$ cat src/rtl/seg_decode_pkg.sv
// ---------------------------------------------------------------------------
// seg_decode_pkg
// Shared constants for reverse-decoding the multiplexed 7-segment bus:
//   - gfedcba patterns for the ten decimal digits (active-high segments)
//   - BLANK / INVALID digit codes
//   - digit slot indices matching the bit order of the digit-select bus
//   - state encoding for the slot-sampling FSM
// ---------------------------------------------------------------------------
package seg_decode_pkg;

    localparam logic [6:0] SEG_0     = 7'h3F;
    localparam logic [6:0] SEG_1     = 7'h06;
    localparam logic [6:0] SEG_2     = 7'h5B;
    localparam logic [6:0] SEG_3     = 7'h4F;
    localparam logic [6:0] SEG_4     = 7'h66;
    localparam logic [6:0] SEG_5     = 7'h6D;
    localparam logic [6:0] SEG_6     = 7'h7D;
    localparam logic [6:0] SEG_7     = 7'h07;
    localparam logic [6:0] SEG_8     = 7'h7F;
    localparam logic [6:0] SEG_9     = 7'h6F;
    localparam logic [6:0] SEG_BLANK = 7'h00;

    localparam logic [3:0] CODE_BLANK   = 4'hF;
    localparam logic [3:0] CODE_INVALID = 4'hE;

    localparam int HOUR_TENS  = 3;
    localparam int HOUR_UNITS = 2;
    localparam int MIN_TENS   = 1;
    localparam int MIN_UNITS  = 0;

    typedef enum logic [1:0] {
        IDLE,
        SETTLE,
        HELD
    } state_t;

endpackage

$ cat src/rtl/seg7_to_bcd.sv
// ---------------------------------------------------------------------------
// seg7_to_bcd
// Combinational decode of one 7-segment pattern back into a digit code.
// Ports:
//   i_Pattern  in  7  segment pattern, gfedcba, active-high
//   o_Code     out 4  0..9 for a legal digit, BLANK for all-off, else INVALID
// ---------------------------------------------------------------------------
module seg7_to_bcd
    import seg_decode_pkg::*;
(
    input  logic [6:0] i_Pattern,
    output logic [3:0] o_Code
);

    always_comb begin
        case (i_Pattern)
            SEG_0:     o_Code = 4'd0;
            SEG_1:     o_Code = 4'd1;
            SEG_2:     o_Code = 4'd2;
            SEG_3:     o_Code = 4'd3;
            SEG_4:     o_Code = 4'd4;
            SEG_5:     o_Code = 4'd5;
            SEG_6:     o_Code = 4'd6;
            SEG_7:     o_Code = 4'd7;
            SEG_8:     o_Code = 4'd8;
            SEG_9:     o_Code = 4'd9;
            SEG_BLANK: o_Code = CODE_BLANK;
            default:   o_Code = CODE_INVALID;
        endcase
    end

endmodule

$ cat src/rtl/seg_display_decoder.sv
// ---------------------------------------------------------------------------
// seg_display_decoder
// Passive monitor of a multiplexed 7-segment bus. Each digit slot is sampled
// once its select has been steady for SETTLE_CYCLES, four captures form a
// frame, and a frame is published once it has repeated STABLE_FRAMES times.
// Ports:
//   i_Clock         in  1  system clock
//   i_Reset         in  1  synchronous active-high reset
//   i_Segments      in  8  bit7 dot, bits6:0 gfedcba, active-high
//   i_Digits        in  4  one-hot slot select ([3] hour tens .. [0] min units)
//   o_Hour_Tens     out 4  published digit codes
//   o_Hour_Units    out 4
//   o_Min_Tens      out 4
//   o_Min_Units     out 4
//   o_Dots          out 4  published dot flags, same slot order as i_Digits
//   o_Frame_Strobe  out 1  one-cycle pulse on each publish
//   o_Valid         out 1  published outputs are current
//   o_Error         out 1  sticky: illegal pattern captured or multi-hot select
// ---------------------------------------------------------------------------
module seg_display_decoder
    import seg_decode_pkg::*;
#(
    parameter int NUM_DIGITS     = 4,
    parameter int SETTLE_CYCLES  = 4,
    parameter int STABLE_FRAMES  = 2,
    parameter int TIMEOUT_CYCLES = 4096
) (
    input  logic       i_Clock,
    input  logic       i_Reset,
    input  logic [7:0] i_Segments,
    input  logic [3:0] i_Digits,
    output logic [3:0] o_Hour_Tens,
    output logic [3:0] o_Hour_Units,
    output logic [3:0] o_Min_Tens,
    output logic [3:0] o_Min_Units,
    output logic [3:0] o_Dots,
    output logic       o_Frame_Strobe,
    output logic       o_Valid,
    output logic       o_Error
);

    localparam int                TO_W        = $clog2(TIMEOUT_CYCLES + 1);
    localparam int                FRAME_W     = NUM_DIGITS * 5;
    localparam logic [7:0]        SETTLE_LAST = 8'(SETTLE_CYCLES - 1);
    localparam logic [3:0]        STABLE_MAX  = 4'(STABLE_FRAMES);
    localparam logic [TO_W-1:0]   TO_LAST     = TO_W'(TIMEOUT_CYCLES - 1);
    localparam logic [TO_W-1:0]   TO_MAX      = TO_W'(TIMEOUT_CYCLES);

    logic [7:0]                   r_seg;
    logic [3:0]                   r_dig;
    state_t                       r_state;
    logic [3:0]                   r_sel;
    logic [7:0]                   r_settleCnt;
    logic [NUM_DIGITS-1:0][3:0]   r_slotCode;
    logic [NUM_DIGITS-1:0]        r_slotDot;
    logic [NUM_DIGITS-1:0]        r_mask;
    logic [FRAME_W-1:0]           r_cand;
    logic [3:0]                   r_stable;
    logic [TO_W-1:0]              r_timeoutCnt;
    logic [NUM_DIGITS-1:0][3:0]   r_pubCode;
    logic [NUM_DIGITS-1:0]        r_pubDots;
    logic                         r_strobe;
    logic                         r_valid;
    logic                         r_error;

    logic [3:0]                   w_code;
    logic                         w_selNone;
    logic                         w_selOneHot;
    logic                         w_selMulti;
    logic [1:0]                   w_selIdx;
    logic                         w_newSel;
    state_t                       w_stateNext;
    logic [3:0]                   w_selNext;
    logic [7:0]                   w_settleNext;
    logic                         w_capture;
    logic                         w_errorSet;
    logic [NUM_DIGITS-1:0]        w_capBit;
    logic [NUM_DIGITS-1:0]        w_maskNext;
    logic                         w_frameDone;
    logic [FRAME_W-1:0]           w_frame;
    logic [3:0]                   w_stableNext;
    logic                         w_publish;
    logic                         w_timeout;

    // Bus inputs are registered once before any decoding.
    always_ff @(posedge i_Clock) begin
        if (i_Reset) begin
            r_seg <= '0;
            r_dig <= '0;
        end else begin
            r_seg <= i_Segments;
            r_dig <= i_Digits;
        end
    end

    seg7_to_bcd u_decode (
        .i_Pattern (r_seg[6:0]),
        .o_Code    (w_code)
    );

    always_comb begin
        w_selNone   = (r_dig == 4'b0000);
        w_selOneHot = $onehot(r_dig);
        w_selMulti  = !w_selNone && !w_selOneHot;
        case (r_dig)
            4'b0010: w_selIdx = 2'd1;
            4'b0100: w_selIdx = 2'd2;
            4'b1000: w_selIdx = 2'd3;
            default: w_selIdx = 2'd0;
        endcase
    end

    // A select counts as new when coming out of IDLE or when it moved to a
    // different slot; either way the settle window starts over.
    assign w_newSel = w_selOneHot && ((r_state == IDLE) || (r_dig != r_sel));

    always_ff @(posedge i_Clock) begin
        if (i_Reset) begin
            r_state     <= IDLE;
            r_sel       <= '0;
            r_settleCnt <= '0;
        end else begin
            r_state     <= w_stateNext;
            r_sel       <= w_selNext;
            r_settleCnt <= w_settleNext;
        end
    end

    // The entry cycle counts as settle cycle 1, so the capture fires in the
    // SETTLE_CYCLES-th consecutive cycle of the same select.
    always_comb begin
        w_stateNext  = r_state;
        w_selNext    = r_sel;
        w_settleNext = r_settleCnt;
        if (w_selMulti || w_selNone) begin
            w_stateNext  = IDLE;
            w_settleNext = '0;
        end else if (w_newSel) begin
            w_selNext    = r_dig;
            w_settleNext = 8'd1;
            w_stateNext  = (SETTLE_CYCLES == 1) ? HELD : SETTLE;
        end else if (r_state == SETTLE) begin
            if (r_settleCnt == SETTLE_LAST) begin
                w_stateNext = HELD;
            end else begin
                w_settleNext = r_settleCnt + 8'd1;
            end
        end
    end

    always_comb begin
        w_capture = 1'b0;
        if (w_newSel) begin
            w_capture = (SETTLE_CYCLES == 1);
        end else if ((r_state == SETTLE) && w_selOneHot && (r_settleCnt == SETTLE_LAST)) begin
            w_capture = 1'b1;
        end
        w_errorSet = w_selMulti || (w_capture && (w_code == CODE_INVALID));
    end

    // A full mask is consumed in the cycle after it fills; a capture landing
    // in that same cycle already starts the next frame.
    always_comb begin
        w_capBit = '0;
        if (w_capture) begin
            w_capBit[w_selIdx] = 1'b1;
        end
        w_frameDone = &r_mask;
        w_maskNext  = (w_frameDone ? '0 : r_mask) | w_capBit;
        w_frame     = {r_slotCode, r_slotDot};
        if (w_frame == r_cand) begin
            w_stableNext = (r_stable >= STABLE_MAX) ? STABLE_MAX : r_stable + 4'd1;
        end else begin
            w_stableNext = 4'd1;
        end
        w_publish = w_frameDone && (w_stableNext == STABLE_MAX)
                    && ((w_frame != {r_pubCode, r_pubDots}) || !r_valid);
        w_timeout = !w_capture && (r_timeoutCnt == TO_LAST);
    end

    // Capture slots, frame assembly, stability tracking and publishing.
    // A timeout invalidates the outputs but leaves the digit codes in place.
    always_ff @(posedge i_Clock) begin
        if (i_Reset) begin
            r_slotCode   <= {NUM_DIGITS{CODE_BLANK}};
            r_slotDot    <= '0;
            r_mask       <= '0;
            r_cand       <= '0;
            r_stable     <= '0;
            r_timeoutCnt <= '0;
            r_pubCode    <= {NUM_DIGITS{CODE_BLANK}};
            r_pubDots    <= '0;
            r_strobe     <= 1'b0;
            r_valid      <= 1'b0;
            r_error      <= 1'b0;
        end else begin
            r_strobe <= w_publish && !w_timeout;

            if (w_capture) begin
                r_slotCode[w_selIdx] <= w_code;
                r_slotDot[w_selIdx]  <= r_seg[7];
                r_timeoutCnt         <= '0;
            end else if (r_timeoutCnt != TO_MAX) begin
                r_timeoutCnt <= r_timeoutCnt + 1'b1;
            end

            if (w_timeout || w_selMulti) begin
                r_mask <= '0;
            end else begin
                r_mask <= w_maskNext;
            end

            if (w_timeout) begin
                r_stable <= '0;
                r_valid  <= 1'b0;
            end else if (w_frameDone) begin
                r_cand   <= w_frame;
                r_stable <= w_stableNext;
                if (w_publish) begin
                    r_pubCode <= r_slotCode;
                    r_pubDots <= r_slotDot;
                    r_valid   <= 1'b1;
                end
            end

            if (w_errorSet) begin
                r_error <= 1'b1;
            end
        end
    end

    assign o_Hour_Tens    = r_pubCode[HOUR_TENS];
    assign o_Hour_Units   = r_pubCode[HOUR_UNITS];
    assign o_Min_Tens     = r_pubCode[MIN_TENS];
    assign o_Min_Units    = r_pubCode[MIN_UNITS];
    assign o_Dots         = r_pubDots;
    assign o_Frame_Strobe = r_strobe;
    assign o_Valid        = r_valid;
    assign o_Error        = r_error;

endmodule
$ cat config.mk
export PLATFORM = asap7
export DESIGN_NAME = seg_display_decoder
export DESIGN_NICKNAME = d
export VERILOG_FILES = /design/src/rtl/seg_decode_pkg.sv /design/src/rtl/seg7_to_bcd.sv /design/src/rtl/seg_display_decoder.sv
export SDC_FILE = /design/constraint.sdc
export NUM_CORES = 1
export LEC_CHECK = 0
export BUFFER_PORTS_ARGS = -buffer_cell BUFx2_ASAP7_75t_R
export CAP_MARGIN = 5
export CORE_MARGIN = 2
export CORE_UTILIZATION = 55
export CORNER = TC
export CTS_CLUSTER_SIZE = 14
export DETAILED_ROUTE_END_ITERATION = 10
export PLACE_DENSITY = 0.78
export SLEW_MARGIN = 20
export SYNTH_ARGS = -nofsm -noshare
export SYNTH_HDL_FRONTEND = slang
export SYNTH_SLANG_ARGS = --single-unit
$ cat constraint.sdc
# times in ps, capacitances in fF
create_clock -name i_Clock -period 340 [get_ports i_Clock]
set_input_delay 51 -clock i_Clock [delete_from_list [all_inputs] [get_ports i_Clock]]
set_output_delay 51 -clock i_Clock [all_outputs]
set_load 2 [all_outputs]
# [Word-level counts from Yosys, hierarchy flattened]
# Index checks and enable logic that the tools add are counted.
[word_totals] ff_bits=110 in_bits=14 out_inout_bits=23
[op_classes] bitwise_logic=4 add_sub_neg=6 magnitude_cmp=3 n_eq_ne=24 muxes=20 reduce_logical=39
[ops] cell="equality test 7 bit (second input constant)" n=7
[ops] cell="case mux 4 bit (11 select lines)" n=1
[ops] cell="equality test 20 bit" n=1
[ops] cell="two-way mux 4 bit" n=5
[ops] cell="inequality test 20 bit" n=1
[ops] cell="bitwise mux 16 bit" n=1
[ops] cell="equality test 7 x 3 -> 1 bit (second input constant)" n=2
[ops] cell="adder 13 x 1 -> 13 bit (second input constant)" n=1
[ops] cell="equality test 13 x 12 -> 1 bit (second input constant)" n=1
[ops] cell="inequality test 13 bit (second input constant)" n=1
[ops] cell="logical AND 1 bit" n=10
[ops] cell="AND reduction 2 bit" n=5
[ops] cell="AND reduction 5 bit" n=2
[ops] cell="two-way mux 1 bit" n=9
[ops] cell="adder 8 x 1 -> 8 bit (second input constant)" n=1
[ops] cell="demux 4 bit (select 2 bit)" n=1
[ops] cell="equality test 4 x 2 -> 1 bit (second input constant)" n=2
[ops] cell="equality test 4 bit (second input constant)" n=2
[ops] cell="equality test 8 x 2 -> 1 bit (second input constant)" n=1
[ops] cell="OR reduction 2 bit" n=4
[ops] cell="equality test 7 x 6 -> 1 bit (second input constant)" n=1
[ops] cell="logical NOT 7 bit" n=1
[ops] cell="case mux 2 bit (3 select lines)" n=1
[ops] cell="AND reduction 6 bit" n=1
[ops] cell="22 further kinds" n=34

# [Depth between registers and ports, before layout]
# Gate-level depths: netlist of the first run.
[depth] word_depth=11 depth_mapped=10 depth_no_buf=7

# [Cells and area by module]
# A second synthesis of the first run with hierarchy kept.
[unflattened] cells_unflattened=595 area_unflattened_um2=78.878
[by_module_without_submodules] mod="seg_display_decoder" cells_per_inst=559 instances=1 area_each_um2=74.650
[by_module_without_submodules] mod="seg7_to_bcd" cells_per_inst=36 instances=1 area_each_um2=4.228

# [Worst setup path after synthesis of the first run]
# Ideal clock, no wire load.
[synth_path] path_kind="flip-flop to flip-flop" from="reg r_timeoutCnt[0]" to="reg r_pubDots[2], in the netlist o_Dots[2]" arrival_time_ps=344.4 slack_ps=-24.5 period_less_slack_ps=364.5 path_stages_with_launch=9 path_cell_list="DFFHQNx1 > OR5x1 > OR4x1 > NOR2x1 > AND2x4 > AOI221x1 > BUFx6f > NAND2x1 > OA211x2"
[synth_between] elab_chain_cells=4
[synth_rtl] element="start, declared" line="seg_display_decoder.sv:59" source="logic [TO_W-1:0] r_timeoutCnt;"
[synth_rtl] element="start signal, assigned" line="seg_display_decoder.sv:204" source="r_timeoutCnt <= r_timeoutCnt + 1'b1;"
[synth_rtl] element="equality test 13 x 12 -> 1 bit" line="seg_display_decoder.sv:178" source="w_timeout = !w_capture && (r_timeoutCnt == TO_LAST);"
[synth_rtl] element="logical AND 1 bit" line="seg_display_decoder.sv:178"
[synth_rtl] element="NOT 1 bit (no source line)"
[synth_rtl] element="AND reduction 6 bit (no source line)"
[synth_rtl] element="end signal, assigned" line="seg_display_decoder.sv:221" source="r_pubDots <= r_slotDot;"
[synth_rtl] element="end, declared" line="seg_display_decoder.sv:61" source="logic [NUM_DIGITS-1:0] r_pubDots;"
# Every way passes these cells.
# A chain may end at the register's enable or synchronous reset.

# [Worst setup path after layout of the first run]
[layout_path] from="reg r_slotCode[4] (netlist bit)" to="reg r_pubCode (netlist bit o_Min_Tens[3])"
[layout_between] elab_chain_cells=6
[layout_rtl] element="start, declared" line="seg_display_decoder.sv:54" source="logic [NUM_DIGITS-1:0][3:0] r_slotCode;"
[layout_rtl] element="start signal, assigned" line="seg_display_decoder.sv:185" source="r_slotCode <= {NUM_DIGITS{CODE_BLANK}};"
[layout_rtl] element="start signal, assigned by index" line="seg_display_decoder.sv:200" source="r_slotCode[w_selIdx] <= w_code;"
[layout_rtl] element="equality test 20 bit" line="seg_display_decoder.sv:171" source="if (w_frame == r_cand) begin"
[layout_rtl] element="two-way mux 4 bit" line="seg_display_decoder.sv:171"
[layout_rtl] element="equality test 4 x 2 -> 1 bit" line="seg_display_decoder.sv:176" source="w_publish = w_frameDone && (w_stableNext == STABLE_MAX)"
[layout_rtl] element="logical AND 1 bit" line="seg_display_decoder.sv:176"
[layout_rtl] element="logical AND 1 bit (*)" line="seg_display_decoder.sv:177" source="&& ((w_frame != {r_pubCode, r_pubDots}) || !r_valid);"
[layout_rtl] element="AND reduction 6 bit (no source line) (*)"
[layout_rtl] element="end signal, assigned" line="seg_display_decoder.sv:191" source="r_pubCode <= {NUM_DIGITS{CODE_BLANK}};"
[layout_rtl] element="end signal, assigned" line="seg_display_decoder.sv:220" source="r_pubCode <= r_slotCode;"
[layout_rtl] element="end, declared" line="seg_display_decoder.sv:60" source="logic [NUM_DIGITS-1:0][3:0] r_pubCode;"
# Every way passes the cells marked *; elsewhere a longest branch is shown, timed or not.

==> flow_summary_export.csv, run 1 <==
group,metric,value,unit
outcome,status,"finished with violations",
outcome,failing_checks,"setup timing",
synth,async_reset_ff_share,0,%
worst_setup_path,worstSetupEndpointType,"flop",
synth,syn-num-nets,608,
run,max_cap_violations,0,
worst_setup_path,timing.critical_path.fanout_max,8,
global_routing,grt_pass1_vias,5056,
placed_design,placement.io_buffers,36,
worst_setup_path,setup.worst_path.start_class,"flop",
synth,synth_cell_types,38,
floorplanning,die_height,15.88,um
final_layout,layout-drive-gt1-share,40.00,%
floorplanning,die_width,15.88,um
final_layout,multi_input_area,41.06,um^2
routing,vias,5380,
worst_setup_path,critPathArrivalTime,409,ps
placed_design,place_ws,-1.161,ps
sta,slew_headroom,75.80,%
synth,number_of_warnings_reported_in_the_yosys_synthesis_log,1,
final_layout,finalCoreUtilization,65.08,%
sta,timing.clock.skew,5.283,ps
sta,final.hold.worst_slack,14.26,ps
sta,timing_hold_violations_final,0,
clocking,tritoncts,"done",
synth,netlist_area,77.58,um^2
synth,synth_ff_type,"DFFHQNx1",
worst_setup_path,crit_family,"simple AND/OR/NAND/NOR gates",
worst_setup_path,timing.critical_path.required,407,ps
routing,detailedRoute.firstIterationViolations,197,
pwr,power_per_cell_area,7433,nW/um^2
final_layout,antenna-diode-count,0,
routing,route.detailed.drc,0,
synth,sequential_fraction_of_the_synthesis_area,40.59,%
final_layout,nets,694,
worst_setup_path,count_of_buffer_and_inverter_cells_on_the_critical_path,1,
sta,max_clock_freq,2922,MHz
sta,period_share,100.6,%
placed_design,gp_routability_congestion,0.5844,
clocking,clock_sink_count,108,
routing,detailedRoute.firstPassIterationCount,4,
hold_path,min_path_type,"in -> reg",
synth,ys_ff_latch,108,
sta,tightest_pin_transition,77.45,ps
worst_setup_path,cpPeakStageDelay,67,ps
floorplanning,fp-row-count,43,
sta,slew_viol_final,0,
clocking,htreeDepth,3,
clocking,insertion_delay,68,ps
clocking,clockRootBuffer,"BUFx4",
placed_design,post_dp_cell_area,84.72,um^2
worst_setup_path,timing.setup.critical_path_class,"reg -> reg",
worst_setup_path,worst_path_most_repeated_cell,"OR4x1",
synth,synth_top_cells_by_area,"DFFHQNx1, NAND2x1, OA211x2",
routing,vias_per_cell,6.978,
pwr,ir_worst_vdd,0.003508,V
placed_design,hpwlAfterDp,1112,um
floorplanning,initial_standard_cell_utilization_of_the_core,56.76,%
worst_setup_path,crit_path_cell_chain,"XOR2x2, OR4x1, OR4x1, OR4x2, AO221x1, BUFx6f, OR3x1, AND2x2",
synth,synthDominantCellAreaShare,40.59,%
synth,yosys.area.top_type,"DFFHQNx1",
worst_setup_path,critPathSlowestCell,"DFFHQNx1",
floorplanning,core_region_area,136.7,um^2
pwr,p_leak,92.94,nW
final_layout,flow.area_growth_from_synthesis,14.66,%
routing,ant_nets,0,
routing,postRouteWirelength,1481,um
global_routing,grt.total_usage,7.215,%
sta,final-setup-viol-count,4,
synth,synth_commonest_cells,"DFFHQNx1, NAND2x1, INVx1",
clocking,cts_buffers,9,
routing,mean_routed_wirelength_per_cell,1.921,um
synth,yosys.cell_count.top_type,"DFFHQNx1",
final_layout,num-fill-cells,681,
sta,fin_crit,342.2,ps
final_layout,area.sequential,31.51,um^2
clocking,worst_setup_hold_path_clk_slew,31,ps
floorplanning,floorplan.die_area,252.0,um^2
global_routing,grt_first_pass_wirelength,2367,um
clocking,cts_buffer_depth,2,
sta,worst_slack,-2.193,ps
sta,grt_setup_unrepaired,"true",
global_routing,global_route.overflow_total,0,
floorplanning,io_pins,37,
final_layout,design_area,88.95,um^2
global_routing,grt_start_max_net_pins,30,
synth,synth_cells,594,
synth,syn_avg_cell_area,0.1306,um^2
-- metrics by stage --
step / cells / total power [mW] / TNS, ps
3_3_place_gp: 735 / 0.4505 / 0
3_5_place_dp: 735 / 0.4510 / -1.974
4_1_cts: 765 / 0.6627 / -0.6040
6_report: 771 / 0.6612 / -4.505
2_1_floorplan: 594 / 0.4412 / -363.5
5_1_grt: 771 / 0.6762 / -123.0
-- report_power, final --
part	total (mW)	internal, mW	switching (mW)
sequential	0.384	0.379	0.00560
combinational	0.0533	0.0262	0.0270
clock	0.223	0.103	0.121
total	0.661	0.508	0.153
-- what timing repair did --
item,CTS,global route
endpoints found under the hold margin,12,0
gates cloned,0,1
setup endpoints to repair,14,39
pin swaps,1,12
hold buffers,12,0
gates resized for setup,0,12
setup buffers,2,5
-- sequential cells by signal, indices dropped and copies added, names as in the netlist, 8 cells and up --
signal        flops
r_cand           20
r_seg             8
r_settleCnt       8
r_slotCode       16
r_timeoutCnt     13
-- routing by layer --
layer  vias to the layer above  global-route usage, %  wire length (um)
M7                           -                      0                 0
M6                           0                      0                 0
M5                           0                  1.241                27
M4                          30                  2.465               123
M3                         244                  15.77               770
M2                        2946                  15.30               560
M1                        2160                      -                 -
-- worst paths after layout --
path | start | to | slack [ps] | depth (start not counted)
max | r_slotCode[4]$_SDFFE_PP1P_ | o_Min_Tens[3]$_SDFFE_PP1P_ | -2 | 8
min | i_Digits[1] | r_dig[1]$_SDFF_PP0_ | 14 | 3
max reg2reg | r_slotCode[4]$_SDFFE_PP1P_ | o_Min_Tens[3]$_SDFFE_PP1P_ | -2 | 8
min reg2reg | r_mask[3]$_SDFF_PP0_ | r_mask[3]$_SDFF_PP0_ | 68 | 2
-- area by class of cell --
cell class	instances	share of cell area (%)
Tap cell	86	2.819
Clock inverter	2	0.1639
Inverter	63	3.098
Timing Repair Buffer	108	10.29
Clock buffer	14	2.049
Sequential cell	108	35.42
Multi-Input combinational cell	390	46.16
-- logic make-up (layout without fill, tap and decap cells) --
kind of cell             Yosys count  in the layout  synth area share (%)
buffers and inverters             96            187                 7.273
AO/OA/AOI/OAI                    109            109                 15.99
adder cells (fa/ha/maj)            1              1                0.1691
AND/OR/NAND/NOR                  246            246                 28.90
flip-flops                       108            108                 40.59
XOR/XNOR                          34             34                 7.066
-- worst register-to-register path: stages, from the launching register on --
cell	delay, ps
DFFHQNx1	67
XOR2x2	33
OR4x1	39
OR4x1	34
OR4x2	47
AO221x1	44
BUFx6f	28
OR3x1	31
AND2x2	20
-- placed cells by master (no fill, tap or decap), types with 11 or more instances in the layout --
master	count
AND2x2	25
AND3x1	31
AND4x1	11
AO21x1	24
BUFx2	50
BUFx3	53
DFFHQNx1	107
INVx1	63
NAND2x1	94
NOR2x1	15
OA211x2	40
OR2x2	20
OR3x1	17
OR4x1	12
XNOR2x2	15
XOR2x2	17
(Power assumes the default switching activity.)
==> run 2, diff against run 1 <==
--- a/config.mk
+++ b/config.mk
@@ -7,12 +7,15 @@
 export LEC_CHECK = 0
 export BUFFER_PORTS_ARGS = -buffer_cell BUFx2_ASAP7_75t_R
 export CAP_MARGIN = 5
+export CELL_PAD_IN_SITES_DETAIL_PLACEMENT = 1
+export CELL_PAD_IN_SITES_GLOBAL_PLACEMENT = 1
 export CORE_MARGIN = 2
-export CORE_UTILIZATION = 55
+export CORE_UTILIZATION = 44
 export CORNER = TC
 export CTS_CLUSTER_SIZE = 14
 export DETAILED_ROUTE_END_ITERATION = 10
-export PLACE_DENSITY = 0.78
+export GPL_TIMING_DRIVEN = 0
+export PLACE_DENSITY_LB_ADDON = 0.1
 export SLEW_MARGIN = 20
 export SYNTH_ARGS = -nofsm -noshare
 export SYNTH_HDL_FRONTEND = slang
==> run 2 against run 1 <==
The flow still finishes with violations (setup timing). Fmax shrank 5.3%. Critical endpoint is now o_Min_Tens[2]$_SDFFE_PP1P_. Wire length increased by 22%. Largest cell class unchanged. Utilization fell by 12 points. Die area is 18% higher. Largest power group unchanged.
==> flow_summary_export.csv, run 2 (synthesis gave the netlist of run 1 again) <==
group,metric,value,unit
worst_setup_path,setup.worst_path.start_class,"flop",
routing,routed_m2_length,749,um
placed_design,placement.io_buffers,35,
worst_setup_path,critPathSlowestCell,"DFFHQNx2",
worst_setup_path,timing_startpoint_of_the_critical_path,"r_slotCode[0]$_SDFFE_PP1P_",
pwr,share_seq_of_total_power,59.3,%
floorplanning,fp-row-count,48,
pwr,power.share.combinational,9.0,%
pwr,power.share.clock,31.7,%
sta,max_clock_freq,2768,MHz
sta,slew_headroom,74.20,%
sta,grt_setup_unrepaired,"true",
floorplanning,initial_standard_cell_utilization_of_the_core,45.43,%
routing,vias_per_cell,6.984,
routing,amount_of_wire_on_m4_after_detailed_routing,123,um
worst_setup_path,path_depth,9,
worst_setup_path,worstReg2RegEnd,"o_Min_Tens[2]$_SDFFE_PP1P_",
final_layout,finalCoreUtilization,53.58,%
routing,mean_routed_wirelength_per_cell,2.271,um
sta,slew_viol_final,0,
floorplanning,die_height,17.28,um
sta,period_share,106.3,%
routing,ant_nets,0,
global_routing,grt_pass1_vias,5297,
global_routing,grt_start_max_net_pins,16,
pwr,p_leak,98.17,nW
hold_path,hp-start,"i_Segments[7]",
outcome,failing_checks,"setup timing",
final_layout,most-common-layout-cells,"DFFHQNx1, NAND2x1, INVx1, BUFx2, BUFx3",
routing,vias,5545,
final_layout,antenna-diode-count,0,
worst_setup_path,cpPeakStageDelay,71,ps
final_layout,layout-drive-gt1-share,42.98,%
clocking,clockRootBuffer,"BUFx4",
final_layout,largest_register_ff_count,20,
pwr,power_per_cell_area,7072,nW/um^2
pwr,sw_frac_of_total,24.02,%
worst_setup_path,timing.critical_path.fanout_max,7,
worst_setup_path,crit_family,"simple AND/OR/NAND/NOR gates",
sta,timing.clock.skew,5.387,ps
clocking,tritoncts,"done",
routing,route.detailed.drc,0,
worst_setup_path,timing.setup.critical_path_class,"reg -> reg",
pwr,total_power,647.1,uW
floorplanning,floorplan.die_area,298.5,um^2
worst_setup_path,worst-r2r-cell-count,9,
floorplanning,io_pins,37,
clocking,htreeDepth,3,
final_layout,nets,708,
worst_setup_path,crit_path_cell_chain,"XOR2x2, OR4x1, OR4x1, OR4x2, AO221x1, BUFx6f, BUFx12f, NAND2x1, AO21x2",
clocking,worst_setup_hold_path_clk_slew,32,ps
floorplanning,die_width,17.28,um
placed_design,gp_routability_congestion,0.5450,
worst_setup_path,ff2ff_setup_slack,-21,ps
routing,postRouteWirelength,1803,um
routing,m3_wirelength,892,um
hold_path,min_path_type,"in -> reg",
final_layout,num-fill-cells,1170,
sta,worst_slack,-21.27,ps
final_layout,biggestRegsByFlops,"r_cand (20), r_slotCode (16), r_timeoutCnt (13)",
worst_setup_path,timing.critical_path.required,395,ps
sta,fin_crit,361.3,ps
final_layout,flow.area_growth_from_synthesis,17.93,%
worst_setup_path,critPathArrivalTime,416,ps
final_layout,most_frequent_standard_cell_in_the_layout_excluding_fill_and_tap_cells,"DFFHQNx1",
worst_setup_path,critPathCapture,"o_Min_Tens[2]$_SDFFE_PP1P_",
run,max_cap_violations,0,
pwr,ir_worst_vdd,0.002113,V
global_routing,grt_first_pass_wirelength,2767,um
clocking,insertion_delay,68,ps
clocking,cts_buffers,9,
global_routing,grt.total_usage,7.227,%
worst_setup_path,worst_path_most_repeated_cell,"OR4x1",
placed_design,hpwlAfterDp,1264,um
sta,timing_hold_violations_final,0,
worst_setup_path,worst_r2r_startpoint,"r_slotCode[0]$_SDFFE_PP1P_",
routing,detailedRoute.firstPassIterationCount,4,
global_routing,global_route.overflow_total,0,
final_layout,max_flop_register,"r_cand",
worst_setup_path,count_of_buffer_and_inverter_cells_on_the_critical_path,2,
pwr,intPower,491.6,uW
clocking,cts_buffer_depth,2,
sta,totalNegativeSetupSlack,-293.7,ps
sta,final.hold.worst_slack,14.02,ps
sta,tightest_pin_transition,82.55,ps
pwr,net_switching_power,155.4,uW
floorplanning,core_region_area,170.8,um^2
routing,detailedRoute.firstIterationViolations,158,
routing,top_layer,"M5",
clocking,clock_sink_count,108,
placed_design,place_ws,-63.19,ps
sta,final-setup-viol-count,20,
outcome,status,"finished with violations",
worst_setup_path,worstSetupEndpointType,"flop",
==> run 2: worst min-delay path: cells and delay by family <==
kind,cells,cell delay (ps)
buffers and inverters,2,32
AND/OR/NAND/NOR,1,17
==> run 2: power groups by stage <==
stage,clock [mW],combinational [mW],sequential (mW)
CTS,0.208,0.0573,0.384
floorplan,0,0.0410,0.400
detailed placement,0,0.0493,0.401
finish,0.205,0.0582,0.384
global route,0.217,0.0610,0.384
global placement,0,0.0484,0.401
==> run 2: how the worst min path moves through the flow <==
| stage | to | slack [ps] | cells after the start |
|---|---|---|---|
| 2_1_floorplan | r_dig[0]$_SDFF_PP0_ | 57 | 1 |
| 3_3_place_gp | r_mask[3]$_SDFF_PP0_ | 68 | 2 |
| 3_5_place_dp | r_mask[3]$_SDFF_PP0_ | 69 | 2 |
| 4_1_cts | r_seg[6]$_SDFF_PP0_ | 11 | 3 |
| 5_1_grt | r_dig[3]$_SDFF_PP0_ | 10 | 3 |
| 6_report | r_seg[7]$_SDFF_PP0_ | 14 | 3 |
==> run 2: routing by layer <==
metal  vias to the layer above  track usage, %
M2                        3109           16.36
M3                         223           14.76
M5                           0           1.941
M1                        2185               -
M4                          28           1.871
M7                           -               0
M6                           0               0
==> run 2: final cells by class <==
cell class	count	area (um^2)	area share, %
Clock buffer	15	1.662	1.817
Inverter	63	2.756	3.012
Multi-Input combinational cell	390	41.38	45.23
Timing Repair Buffer	92	8.004	8.749
Tap cell	96	2.799	3.060
Buffer	30	3.281	3.586
Sequential cell	108	31.61	34.55
==> run 2: what timing repair did <==
| action | 4_1_cts | 5_1_grt |
|---|---|---|
| cloned | 2 | 1 |
| setup buffers | 35 | 7 |
| hold buffers | 12 | 0 |
| endpoints found under the setup margin | 72 | 60 |
| hold endpoints to repair | 12 | 0 |
| resized for setup | 43 | 9 |
| pin swaps | 21 | 19 |
==> run 2: per-stage QoR <==
step                instance area, um^2  instances
floorplan                         77.59        594
global placement                  82.95        725
detailed placement                82.95        725
CTS                               90.86        789
global route                      91.49        794
finish                            91.49        794
==> run 3, diff against run 2 <==
--- a/config.mk
+++ b/config.mk
@@ -9,14 +9,13 @@
 export CAP_MARGIN = 5
 export CELL_PAD_IN_SITES_DETAIL_PLACEMENT = 1
 export CELL_PAD_IN_SITES_GLOBAL_PLACEMENT = 1
-export CORE_MARGIN = 2
+export CORE_MARGIN = 1.2
 export CORE_UTILIZATION = 44
 export CORNER = TC
 export CTS_CLUSTER_SIZE = 14
 export DETAILED_ROUTE_END_ITERATION = 10
 export GPL_TIMING_DRIVEN = 0
-export PLACE_DENSITY_LB_ADDON = 0.1
-export SLEW_MARGIN = 20
+export PLACE_DENSITY_LB_ADDON = 0.2
 export SYNTH_ARGS = -nofsm -noshare
 export SYNTH_HDL_FRONTEND = slang
 export SYNTH_SLANG_ARGS = --single-unit
==> run 3 against run 2 <==
The run still ends with setup timing unresolved. Largest cell class unchanged. Clock skew is 0.28 ps lower. Die area fell by 18%. Hold slack got worse by 0.45 ps. Largest power group unchanged. Sequential power hardly changed. Critical endpoint is now o_Min_Tens[0]$_SDFFE_PP1P_. Via count down 0.16%. Highest routed layer unchanged. Count of clock-buffer cells in the layout unchanged. Power grew 3.2%. Utilization is essentially flat. Setup slack got worse by 0.34 ps. Final area up 0.43%.
==> flow_summary_export.csv, run 3 (synthesis gave the netlist of run 1 again) <==
group,metric,value,unit
floorplanning,die_height,15.68,um
pwr,p_leak,98.58,nW
worst_setup_path,timing.critical_path.fanout_max,6,
floorplanning,die_width,15.68,um
clocking,clockRootBuffer,"BUFx4",
final_layout,num-fill-cells,1163,
final_layout,antenna-diode-count,0,
final_layout,largest_register_ff_count,20,
worst_setup_path,timing.setup.critical_path_class,"reg -> reg",
sta,tightest_pin_transition,75.67,ps
global_routing,grt_most_used_layer,"M2",
hold_path,whs_path_depth,3,
placed_design,place_ws,-64.95,ps
clocking,cts_buffer_depth,2,
worst_setup_path,worstSetupEndpointType,"flop",
floorplanning,io_pins,37,
sta,max_clock_freq,2765,MHz
floorplanning,core_region_area,171.5,um^2
global_routing,grt_pass1_vias,5291,
pwr,ir_worst_vdd,0.002318,V
global_routing,global_route.overflow_total,0,
worst_setup_path,worst-r2r-cell-count,9,
floorplanning,initial_standard_cell_utilization_of_the_core,45.25,%
global_routing,grt_first_pass_wirelength,2753,um
final_layout,flow.area_growth_from_synthesis,18.44,%
clocking,htreeDepth,3,
routing,vias,5536,
clocking,tritoncts,"done",
worst_setup_path,timing.critical_path.required,397,ps
placed_design,hpwlAfterDp,1250,um
worst_setup_path,critPathArrivalTime,418,ps
sta,worst_slack,-21.61,ps
sta,period_share,106.4,%
global_routing,use_m3,17.79,%
pwr,power_per_cell_area,7270,nW/um^2
placed_design,place.detailed.instances,725,
routing,mean_routed_wirelength_per_cell,2.275,um
run,max_cap_violations,0,
pwr,total_power,668.0,uW
clocking,insertion_delay,69,ps
final_layout,layout-drive-gt1-share,43.12,%
final_layout,most_frequent_standard_cell_in_the_layout_excluding_fill_and_tap_cells,"DFFHQNx1",
sta,slew_viol_final,0,
routing,detailedRoute.firstIterationViolations,127,
routing,route.detailed.drc,0,
routing,postRouteWirelength,1806,um
sta,fin_crit,361.6,ps
outcome,status,"finished with violations",
floorplanning,fp-row-count,48,
outcome,failing_checks,"setup timing",
placed_design,placement.io_buffers,35,
final_layout,most-common-layout-cells,"DFFHQNx1, NAND2x1, INVx1",
final_layout,max_flop_register,"r_cand",
final_layout,biggestRegsByFlops,"r_cand (20), r_slotCode (16), r_timeoutCnt (13)",
global_routing,m4_usage,2.300,%
routing,detailedRoute.firstPassIterationCount,3,
sta,slew_headroom,76.35,%
final_layout,area.sequential,31.61,um^2
sta,final-setup-viol-count,20,
global_routing,m2_usage,21.01,%
hold_path,min_path_type,"in -> reg",
sta,timing.clock.skew,5.107,ps
placed_design,gp_routability_congestion,0.5424,
routing,vias_per_cell,6.972,
final_layout,multi_input_area,41.60,um^2
clocking,worst_setup_hold_path_clk_slew,31,ps
global_routing,grt.total_usage,8.937,%
global_routing,grt_start_max_net_pins,17,
clocking,clock_sink_count,108,
final_layout,final_cell_count_no_fill,794,
clocking,cts_buffers,9,
worst_setup_path,setup.worst_path.start_class,"flop",
sta,timing_hold_violations_final,0,
sta,totalNegativeSetupSlack,-380.6,ps
routing,ant_nets,0,
sta,grt_setup_unrepaired,"true",
final_layout,nets,707,
floorplanning,floorplan.die_area,245.8,um^2
-- run 3: cell types whose count changed in the layout (fill, tap and decap cells not counted), moves of 2 or more --
cell     before  now
BUFx6f       11   16
BUFx12f       5    3
BUFx3        44   40
BUFx10        1    3
-- run 3: cell type report --
type	instances	area share, %
clock inverter	1	0.1111
inverter	63	2.999
sequential	108	34.40
clock buffer	15	1.999
tap	96	3.047
buffer	31	3.935
multi-input combinational	390	45.27
timing repair buffer	90	8.235
-- run 3: routing by layer --
metal / wire length [um] / up-vias
M3: 872 / 264
M4: 171 / 36
M7: 0 / -
M5: 42 / 0
M1: - / 2185
M6: 0 / 0
M2: 719 / 3051
-- run 3: stage by stage --
stage	area, um^2	util [%]	hold slack (ps)
detailed placement	82.95	48.38	68.69
floorplan	77.59	-	57.05
global placement	82.95	48.38	68.31
global route	91.88	53.59	9.193
CTS	90.05	52.52	11.82
finish	91.88	53.59	13.57
-- run 3: worst paths after layout --
check / slack [ps] / endpoint / startpoint
min: 14 / r_dig[3]$_SDFF_PP0_ / i_Digits[3]
max: -22 / o_Min_Tens[0]$_SDFFE_PP1P_ / r_slotCode[4]$_SDFFE_PP1P_
min reg2reg: 68 / r_settleCnt[6]$_SDFFE_PP0P_ / r_settleCnt[6]$_SDFFE_PP0P_
max reg2reg: -22 / o_Min_Tens[0]$_SDFFE_PP1P_ / r_slotCode[4]$_SDFFE_PP1P_
-- run 3: what timing repair did --
action	4_1_cts	5_1_grt
gates cloned	2	1
hold buffers	12	0
endpoints found under the setup margin	63	55
resized for setup	40	15
setup buffers	28	12
endpoints found under the hold margin	12	0
pin swaps	12	11
-- run 3: report_power, final --
group | internal [mW] | switching [mW]
clock network | 0.100 | 0.126
registers | 0.379 | 0.00515
logic | 0.0280 | 0.0300
total | 0.507 | 0.161
-- run 3: critical path, cell delays in order (launching register included) --
cell	delay, ps
DFFHQNx2	76
XOR2x2	33
OR4x1	33
OR4x1	38
OR4x2	48
AO221x1	38
BUFx6f	24
BUFx12f	22
NAND2x2	10
AO21x2	22
